<file path="src/rtl/acc_pkg.sv">
// Shared types for the nibble-serial accumulator ALU sequencer:
// FSM state encoding and external-ALU mode constants.
package acc_pkg;

  typedef enum logic [1:0] {
    ST_IDLE,
    ST_RUN,
    ST_DONE
  } state_t;

  localparam logic MODE_LOGIC = 1'b1;
  localparam logic MODE_ARITH = 1'b0;

endpackage

</file>
<file path="src/rtl/acc_alu_seq.sv">
// Drives a 4-bit external ALU one nibble per cycle, LSB first, chaining carry.
// Ports: clk/rst_n, start, op_s/op_m/cin_n, opa/opb in; busy, done, result,
// cout_n out; alu_* drive to ALU, alu_y/alu_cout_n return.
// Optional: SEQ_ZFLAG_EN adds output zero (result all zeros, held with result).
module acc_alu_seq
  import acc_pkg::*;
#(
  parameter int NIBBLES = 4
) (
  input  logic                 clk,
  input  logic                 rst_n,
  input  logic                 start,
  input  logic [3:0]           op_s,
  input  logic                 op_m,
  input  logic                 cin_n,
  input  logic [4*NIBBLES-1:0] opa,
  input  logic [4*NIBBLES-1:0] opb,
  output logic                 busy,
  output logic                 done,
  output logic [4*NIBBLES-1:0] result,
  output logic                 cout_n,
`ifdef SEQ_ZFLAG_EN
  output logic                 zero,
`endif
  output logic [3:0]           alu_a,
  output logic [3:0]           alu_b,
  output logic [3:0]           alu_s,
  output logic                 alu_m,
  output logic                 alu_cin_n,
  input  logic [3:0]           alu_y,
  input  logic                 alu_cout_n
);

  localparam int W  = 4 * NIBBLES;
  localparam int KW = $clog2(NIBBLES);
  localparam logic [KW-1:0] K_LAST = KW'(NIBBLES - 1);

  state_t        state, state_n;
  logic [KW-1:0] k;
  logic [W-1:0]  a_q, b_q;
  logic [3:0]    s_q;
  logic          m_q;
  logic          cin_q;
  logic          carry_q;
  logic [W-1:0]  acc;
  logic [W-1:0]  acc_nx;
  logic          accept;

  assign accept = start && (state != ST_RUN);
  assign busy   = (state == ST_RUN);
  assign done   = (state == ST_DONE);

  always_comb begin
    state_n = state;
    unique case (state)
      ST_IDLE, ST_DONE: begin
        state_n = start ? ST_RUN : ST_IDLE;
      end
      ST_RUN: begin
        if (k == K_LAST) state_n = ST_DONE;
      end
      default: state_n = ST_IDLE;
    endcase
  end

  // Slices build up in acc so the previous result stays visible
  // until the final slice lands.
  always_comb begin
    acc_nx = acc;
    acc_nx[4*k +: 4] = alu_y;
  end

  always_comb begin
    alu_a     = '0;
    alu_b     = '0;
    alu_s     = '0;
    alu_m     = 1'b0;
    alu_cin_n = 1'b1;
    if (state == ST_RUN) begin
      alu_a     = a_q[4*k +: 4];
      alu_b     = b_q[4*k +: 4];
      alu_s     = s_q;
      alu_m     = m_q;
      alu_cin_n = (k == '0) ? cin_q : carry_q;
    end
  end

  always_ff @(posedge clk or negedge rst_n) begin
    if (!rst_n) begin
      state   <= ST_IDLE;
      k       <= '0;
      a_q     <= '0;
      b_q     <= '0;
      s_q     <= '0;
      m_q     <= 1'b0;
      cin_q   <= 1'b1;
      carry_q <= 1'b1;
      acc     <= '0;
      result  <= '0;
      cout_n  <= 1'b1;
`ifdef SEQ_ZFLAG_EN
      zero    <= 1'b0;
`endif
    end else begin
      state <= state_n;
      if (accept) begin
        a_q   <= opa;
        b_q   <= opb;
        s_q   <= op_s;
        m_q   <= op_m;
        cin_q <= cin_n;
        k     <= '0;
      end else if (state == ST_RUN) begin
        acc     <= acc_nx;
        carry_q <= alu_cout_n;
        k       <= k + 1'b1;
        if (k == K_LAST) begin
          result <= acc_nx;
          cout_n <= alu_cout_n;
`ifdef SEQ_ZFLAG_EN
          zero   <= ~|acc_nx;
`endif
        end
      end
    end
  end

endmodule

</file>
<file path="config.mk">
export PLATFORM = asap7
export DESIGN_NAME = acc_alu_seq
export DESIGN_NICKNAME = d
export VERILOG_FILES = /design/src/rtl/acc_pkg.sv /design/src/rtl/acc_alu_seq.sv
export SDC_FILE = /design/constraint.sdc
export NUM_CORES = 1
export LEC_CHECK = 0
export BUFFER_PORTS_ARGS = -buffer_cell BUFx2_ASAP7_75t_R
export CORE_MARGIN = 1.5
export CORE_UTILIZATION = 25
export CORNER = BC
export DETAILED_ROUTE_END_ITERATION = 16
export PLACE_DENSITY = 0.55
export SYNTH_ARGS = -nofsm -noshare
export SYNTH_HDL_FRONTEND = slang
export SYNTH_SLANG_ARGS = --single-unit
export TNS_END_PERCENT = 50
</file>
<file path="constraint.sdc">
# times in ps, capacitances in fF
create_clock -name clk -period 256 [get_ports clk]
set_input_delay 25.6 -clock clk [delete_from_list [all_inputs] [get_ports clk]]
set_output_delay 25.6 -clock clk [all_outputs]
set_load 2 [all_outputs]
</file>
==> results of run 1 <==
[per-stage QoR]
step,hold WS (ps),total power [uW]
after floorplan,-0.192,1750
after detailed placement,39.7,1960
after global placement,39.3,1950
after CTS,1.88,2240
after global routing,0.155,2320
final,-0.130,2220
[synthesized netlist by cell type (all sizes together)]
master	n	area [um^2]
OR2	1	0.0875
AND2	2	0.175
OR3	4	0.365
INV	74	3.30
AO32	8	0.933
OA211	40	4.67
AND3	8	0.700
OA21	5	0.510
OR5	4	0.467
AND4	19	1.94
NAND2	18	1.57
TIEHI	1	0.0437
AOI21	12	1.40
BUF	35	3.06
OR4	1	0.102
AO22	1	0.131
DFFASRHQN	72	27.3
AO21	62	5.42
AND5	8	0.933
NOR2	9	0.787
[kinds of logic after synthesis]
logic type             count (synthesis)
AOI/OAI and AO/OA                    128
buffers and inverters                109
and+or+nand+nor                       74
DFF                                   72
other                                  1
[worst max-delay path by stage]
stage                 to  slack, ps
2_1_floorplan     a_q[0]        101
3_3_place_gp      a_q[0]         56
3_5_place_dp      b_q[5]         52
4_1_cts        alu_cin_n         10
5_1_grt         alu_b[1]        0.8
6_report       alu_cin_n         13
[report_power, final]
| group | leakage [uW] | internal [uW] | switching, uW |
|---|---|---|---|
| clock | 0.00121 | 134 | 147 |
| combinational | 0.0194 | 499 | 576 |
| sequential | 0.00834 | 722 | 143 |
| total | 0.0290 | 1350 | 867 |
[state kept, by name, indices dropped and copies added, names as in the netlist, 2 cells and up]
| signal | cells |
|---|---|
| acc | 12 |
| k | 2 |
| a_q | 16 |
| result | 16 |
| state | 2 |
| b_q | 16 |
| s_q | 4 |
[per-layer routing]
metal	GRT usage (%)	wire length, um
M5	1.83	51
M7	0	0
M3	9.53	612
M4	2.05	123
M2	11.2	503
M6	0	0
[layout make-up]
cell class                      instances  area, um^2
Multi-Input combinational cell        202        20.2
Clock buffer                           13        1.41
Clock inverter                          2       0.175
Inverter                               74        3.30
Tap cell                              106        3.09
Timing Repair Buffer                   90        6.84
Sequential cell                        72        27.3
Tie cell                               72        3.15
Fill cell                            1016         144
[placed cells by master, fill, tap and decap left out, drive strengths merged]
cell type    n
AND5         8
OA21         5
INV         76
TIEHI       72
OR4          1
OR2          1
AND4        19
NAND2       18
DFFASRHQN   72
AOI21       12
AO22         1
AND3         8
NOR2         9
OR5          4
BUF        103
AND2         2
OA211       40
OR3          4
AO21        62
AO32         8
[critical path, stage by stage (launching register included)]
cell,delay [ps]
DFFASRHQNx1,66
INVx2,15
BUFx3,32
AND2x2,30
NAND2x1,7
BUFx2,15
==> impl_metrics.toml, run 1 <==
[sta]
fin_skew_ps = 2.67
finalSetupViolCount = 0
fin_setup_tns_ps = 0
hold_viol_final = 1
rsz0062_at_grt = "false"
tightest_slew_ps = 108
hold_slack_ps = -0.130
post-route-period-util_pct = 95.0
layout_min_cycle_time_ps = 243
max-slew-margin-rel_pct = 66.2
finalMaxSlewViolations = 0
fmax_mhz = 4110
worst_slack_ps = 12.9

[clock_tree]
cts_sinks = 72
cts_buffers = 9
cts_tree = "done"
htreeDepth = 3
clk_pin_slew_ps = 17
cts_resized = 0
insertion_delay_ps = 46
hold_buffers = 1
cts_setup_buffers = 0
root_buffer = "BUFx4"
cts.path.max_buffers = 2

[die]
pin_count = 79
rows = 53
die-area_um2 = 313
start_util_pct = 25.7
design.core.area_um2 = 209
die_x_um = 17.7
die_y_um = 17.7

[grt]
overflow = 0
grt_max_degree = 47
grt_usage_pct = 5.02
grt_pass1_vias = 3805
grt_pass1_wl_um = 2040

[yosys]
synth-compound-area-share_pct = 24.2
synthCells = 384
ys_warn_count = 1
synth_area_um2 = 53.9
seq_area_frac_synth_pct = 50.6
synth_xor_xnor_area_share_pct = 0
ys_seq_elements = 72
yosys.cell_types.count = 26
synth_comb_area_leader = "compound AO/OA/AOI/OAI gates"
synth-simple-area-share_pct = 13.2
synth_fa_ha_area_share_pct = 0
syn_area_per_cell_um2 = 0.140

[cells_and_area]
fin_area_um2 = 65.4
antenna_cells = 0
drive_gt1_share_pct = 29.9
stdcell_count = 631
final_util_pct = 31.3
syn2layout_area_growth_pct = 21.5
fin_nets = 567

[power_and_ir_drop]
p_leak_uw = 0.0290
powerDensity_mw_per_mm2 = 33900
max-vdd-ir-drop_uv = 6740

[routing]
drt_wl_total_um = 1290
vias_per_cell = 6.41
via_count = 4042
wl_per_cell_um = 2.04
final_antenna_net_count = 0
drc = 0
drt_iter0_drc = 87
firstDrtPassIters = 4

[outcome]
status = "finished with violations"
violations = "hold timing"

[place]
dp_cells = 615
place_ws_ps = 51.7
port_buffers = 78
place_area_um2 = 63.8
dp.final_hpwl_um = 938
globalplace.congestion = 0.514

[hold_path]
hp-class = "in2async"

[flow_run]
cap_violations = 0

[worst_setup_path]
cp-start-kind = "flip-flop"
timing.rr.start = "state[0]"
reg2reg_to = "s_q[2]"
critPathMaxFanout = 34
worstSetupStartpoint = "state[0]"
required_ps = 230
rr_worst_depth = 5
crit_type = "reg2out"
reg2reg_slack_ps = 49
end_kind = "primary output"
cp.arrival_ps = 218
Note: power is estimated with default switching activity, not from simulation.
==> inputs of run 2 (changes only) <==
--- a/config.mk
+++ b/config.mk
@@ -9,6 +9,7 @@
 export CORE_MARGIN = 1.5
 export CORE_UTILIZATION = 25
 export CORNER = BC
+export CTS_BUF_LIST = BUFx2_ASAP7_75t_R
 export DETAILED_ROUTE_END_ITERATION = 16
 export PLACE_DENSITY = 0.55
 export SYNTH_ARGS = -nofsm -noshare
==> impl_metrics.toml, run 2 (synthesis results as in run 1) <==
[place]
dp_cells = 615
place_area_um2 = 63.8
port_buffers = 78
globalplace.congestion = 0.514
dp.final_hpwl_um = 938
place_ws_ps = 51.7

[routing]
vias_per_cell = 6.42
firstDrtPassIters = 4
via_count = 4088
drc = 0
drt_iter0_drc = 103
wl_per_cell_um = 2.04
drt_wl_total_um = 1300
final_antenna_net_count = 0

[cells_and_area]
multiInputGateArea_um2 = 20.2
layout_common_cells = "BUFx2, DFFASRHQNx1, TIEHIx1, INVx1, AO21x1"
fin_nets = 573
fillers = 1019
layout_commonest_cell = "BUFx2"
antenna_cells = 0
syn2layout_area_growth_pct = 21.5
final_util_pct = 31.3
fin_area_um2 = 65.4
drive_gt1_share_pct = 30.7
reg.largest.list = "a_q (16), b_q (16), result (16)"
stdcell_count = 637
regArea_um2 = 27.3

[clock_tree]
cts_sinks = 72
cts_tree = "done"
insertion_delay_ps = 47
clk_pin_slew_ps = 26
cts.path.max_buffers = 2
cts_buffers = 9
root_buffer = "BUFx2"
htreeDepth = 3

[sta]
fin_setup_tns_ps = 0
rsz0062_at_grt = "false"
tightest_slew_ps = 111
fin_skew_ps = 3.65
layout_min_cycle_time_ps = 240
post-route-period-util_pct = 93.7
max-slew-margin-rel_pct = 65.3
worst_slack_ps = 16.1
finalSetupViolCount = 0
hold_viol_final = 0
fmax_mhz = 4170
finalMaxSlewViolations = 0

[die]
die_x_um = 17.7
rows = 53
die_y_um = 17.7
start_util_pct = 25.7
die-area_um2 = 313
pin_count = 79
design.core.area_um2 = 209

[grt]
grt_pass1_wl_um = 2050
overflow = 0
grt_usage_pct = 5.02
grt_max_degree = 47
grt_pass1_vias = 3812

[worst_setup_path]
cp.arrival_ps = 214
cp-start-kind = "flip-flop"
critPathMaxFanout = 34
crit_type = "reg2out"
required_ps = 230
end_kind = "primary output"

[power_and_ir_drop]
powerDensity_mw_per_mm2 = 33100
max-vdd-ir-drop_uv = 7100
p_leak_uw = 0.0288

[hold_path]
hp-class = "in2reg"

[outcome]
status = "completed"

[flow_run]
cap_violations = 0
run 2: power breakdown:
| group | leakage, uW | switching (uW) | internal, uW |
|---|---|---|---|
| clock | 0.000674 | 151 | 64.6 |
| combinational | 0.0198 | 585 | 507 |
| sequential | 0.00834 | 138 | 720 |
| total | 0.0288 | 873 | 1290 |
run 2: cell type report:
| class | count | share of cell area (%) |
|---|---|---|
| Clock buffer | 11 | 1.23 |
| Sequential cell | 72 | 41.7 |
| Multi-Input combinational cell | 202 | 30.9 |
| Tie cell | 72 | 4.81 |
| Clock inverter | 4 | 0.446 |
| Tap cell | 106 | 4.72 |
| Inverter | 74 | 5.03 |
| Timing Repair Buffer | 96 | 11.2 |
run 2: worst max-delay path, cell delays in order (launching register included):
cell and delay [ps]:
DFFASRHQNx1 68, INVx2 16, BUFx4f 30, AND2x2 28
NAND2x1 7, BUFx2 15
run 2: worst paths after layout:
kind,endpoint,slack [ps],startpoint,depth (start not counted)
worst max-delay path,alu_cin_n,16,state[0],5
max in group asynchronous,b_q[6],167,rst_n,4
worst min register to register,result[6],40,result[6],1
min in group asynchronous,result[10],12,rst_n,3
worst max register to register,s_q[2],49,state[0],5
worst min-delay path,result[14],4,alu_y[2],3
run 2: metrics by stage:
| step | hold WS [ps] | total power (uW) |
|---|---|---|
| 6_report | 4.07 | 2160 |
| 5_1_grt | 0.522 | 2260 |
| 4_1_cts | 0.498 | 2170 |
| 3_5_place_dp | 39.7 | 1960 |
| 3_3_place_gp | 39.3 | 1950 |
| 2_1_floorplan | -0.192 | 1750 |
run 2: timing repair:
action,CTS,global route
hold buffers,3,2
setup buffers,0,2
endpoints found under the setup margin,0,9
endpoints found under the hold margin,24,5
resized for setup,0,1
run 2: metal layers:
metal	global-route usage [%]	up-vias	routed length (um)
M1	-	1531	-
M2	11.2	2284	516
M3	9.55	217	616
M4	1.99	56	113
M5	1.87	0	50
M6	0	0	0
M7	0	-	0
==> inputs of run 3 (changes only) <==
--- a/config.mk
+++ b/config.mk
@@ -11,6 +11,7 @@
 export CORNER = BC
 export CTS_BUF_LIST = BUFx2_ASAP7_75t_R
 export DETAILED_ROUTE_END_ITERATION = 16
+export GPL_TIMING_DRIVEN = 0
 export PLACE_DENSITY = 0.55
 export SYNTH_ARGS = -nofsm -noshare
 export SYNTH_HDL_FRONTEND = slang
==> constraint.sdc (replaced) <==
# times in ps, capacitances in fF
create_clock -name clk -period 237 [get_ports clk]
set_input_delay 23.7 -clock clk [delete_from_list [all_inputs] [get_ports clk]]
set_output_delay 23.7 -clock clk [all_outputs]
set_load 2 [all_outputs]
==> impl_metrics.toml, run 3 (synthesis results as in run 1) <==
[outcome]
status = "completed"

[sta]
max-slew-margin-rel_pct = 19.3
finalSetupViolCount = 0
finalMaxSlewViolations = 0
fin_setup_tns_ps = 0
hold_slack_ps = 6.56
fin_skew_ps = 4.08
fmax_mhz = 4430
tightest_slew_ps = 258
layout_min_cycle_time_ps = 226
hold_viol_final = 0
rsz0062_at_grt = "false"
post-route-period-util_pct = 95.2

[place]
dp_cells = 639
dp.final_hpwl_um = 1040
globalplace.congestion = 0.536
place_area_um2 = 65.8
port_buffers = 78

[power_and_ir_drop]
max-vdd-ir-drop_uv = 6880
p_leak_uw = 0.0311
powerDensity_mw_per_mm2 = 36000
total_power_uw = 2440

[cells_and_area]
multiInputGateArea_um2 = 20.2
fillers = 1067
regArea_um2 = 27.3
drive_gt1_share_pct = 34.2
fin_nets = 597
layout_common_cells = "BUFx2, DFFASRHQNx1, TIEHIx1, INVx1, AO21x1"
layout_commonest_cell = "BUFx2"
fin_area_um2 = 67.7
antenna_cells = 0
reg.largest.list = "a_q (16), b_q (16), result (16)"
stdcell_count = 662
syn2layout_area_growth_pct = 25.6

[routing]
vias_per_cell = 6.24
via_count = 4131
drt_iter0_drc = 90
firstDrtPassIters = 4
wl_per_cell_um = 2.06
drt_wl_total_um = 1360
final_antenna_net_count = 0
drc = 0

[clock_tree]
cts_buffers = 9
cts_tree = "done"
root_buffer = "BUFx2"
clk_pin_slew_ps = 28
insertion_delay_ps = 49
cts_sinks = 72
cts.path.max_buffers = 2
htreeDepth = 3

[flow_run]
cap_violations = 0

[die]
design.core.area_um2 = 209
start_util_pct = 25.7
die_x_um = 17.7
pin_count = 79
die_y_um = 17.7
rows = 53
die-area_um2 = 313

[worst_setup_path]
crit_path_max_incr_delay_ps = 46
path_cells = "BUFx6f, BUFx6f, NOR2x1, AO21x1, AO32x1, BUFx2"
cp-start-kind = "flip-flop"
end_kind = "primary output"
slowest_stage = "DFFASRHQNx1"
cpMostUsedCell = "BUFx6f"
crit_type = "reg2out"
cp.arrival_ps = 202
critPathMaxFanout = 10
required_ps = 213

[grt]
grt_pass1_wl_um = 2100
overflow = 0
grt_usage_pct = 5.30
grt_max_degree = 73
grt_pass1_vias = 3914

[hold_path]
hp-class = "in2reg"
## run 3: layout make-up
cell class / count / area share, %
tie cells: 72 / 4.65
flip-flops and latches: 72 / 40.3
clock buffers: 9 / 0.969
multi-input cells: 202 / 29.9
inverters: 74 / 4.87
well taps: 106 / 4.57
plain buffers: 35 / 4.74
repair buffers: 85 / 9.19
clock inverters: 7 / 0.840
## run 3: report_power, final
group          internal, uW  total [uW]  switching (uW)
Combinational           607        1280             669
Sequential              779         916             137
Clock                  68.4         245             177
## run 3: worst max-delay path, delay by kind of cell (launching register included)
| family | cells | cell delay [ps] |
|---|---|---|
| flops | 1 | 46 |
| compound gates | 2 | 41 |
| buf+inv | 3 | 53 |
| simple gates | 1 | 8 |
## run 3: metal layers
layer / global-route usage [%] / wire length, um / up-vias
M1: - / - / 1580
M2: 11.6 / 529 / 2244
M3: 9.88 / 639 / 241
M4: 2.35 / 120 / 66
M5: 2.30 / 74 / 0
M6: 0 / 0 / 0
M7: 0 / 0 / -
## run 3: per-stage QoR
stage	setup slack, ps	util (%)
finish	11.3	32.3
global route	0.495	32.3
CTS	4.41	32.2
detailed placement	55.7	31.4
global placement	58.0	31.4
floorplan	82.2	-
## run 3: worst paths after layout
kind / start / end / slack, ps / cells past startpoint
min in group asynchronous: rst_n / result[5] / 10 / 1
hold reg to reg: result[10] / result[10] / 40 / 1
hold / removal: opa[9] / a_q[9] / 7 / 3
setup reg to reg: state[0] / a_q[4] / 69 / 5
setup / recovery: k[0] / alu_a[1] / 11 / 6
max in group asynchronous: rst_n / cin_q / 131 / 1
## run 3: repair_timing
item | 4_1_cts | 5_1_grt
endpoints found under the hold margin | 5 | 0
endpoints found under the setup margin | 8 | 8
setup buffers | 2 | 0
hold buffers | 5 | 0
gates resized for setup | 0 | 8
pin swaps | 0 | 0
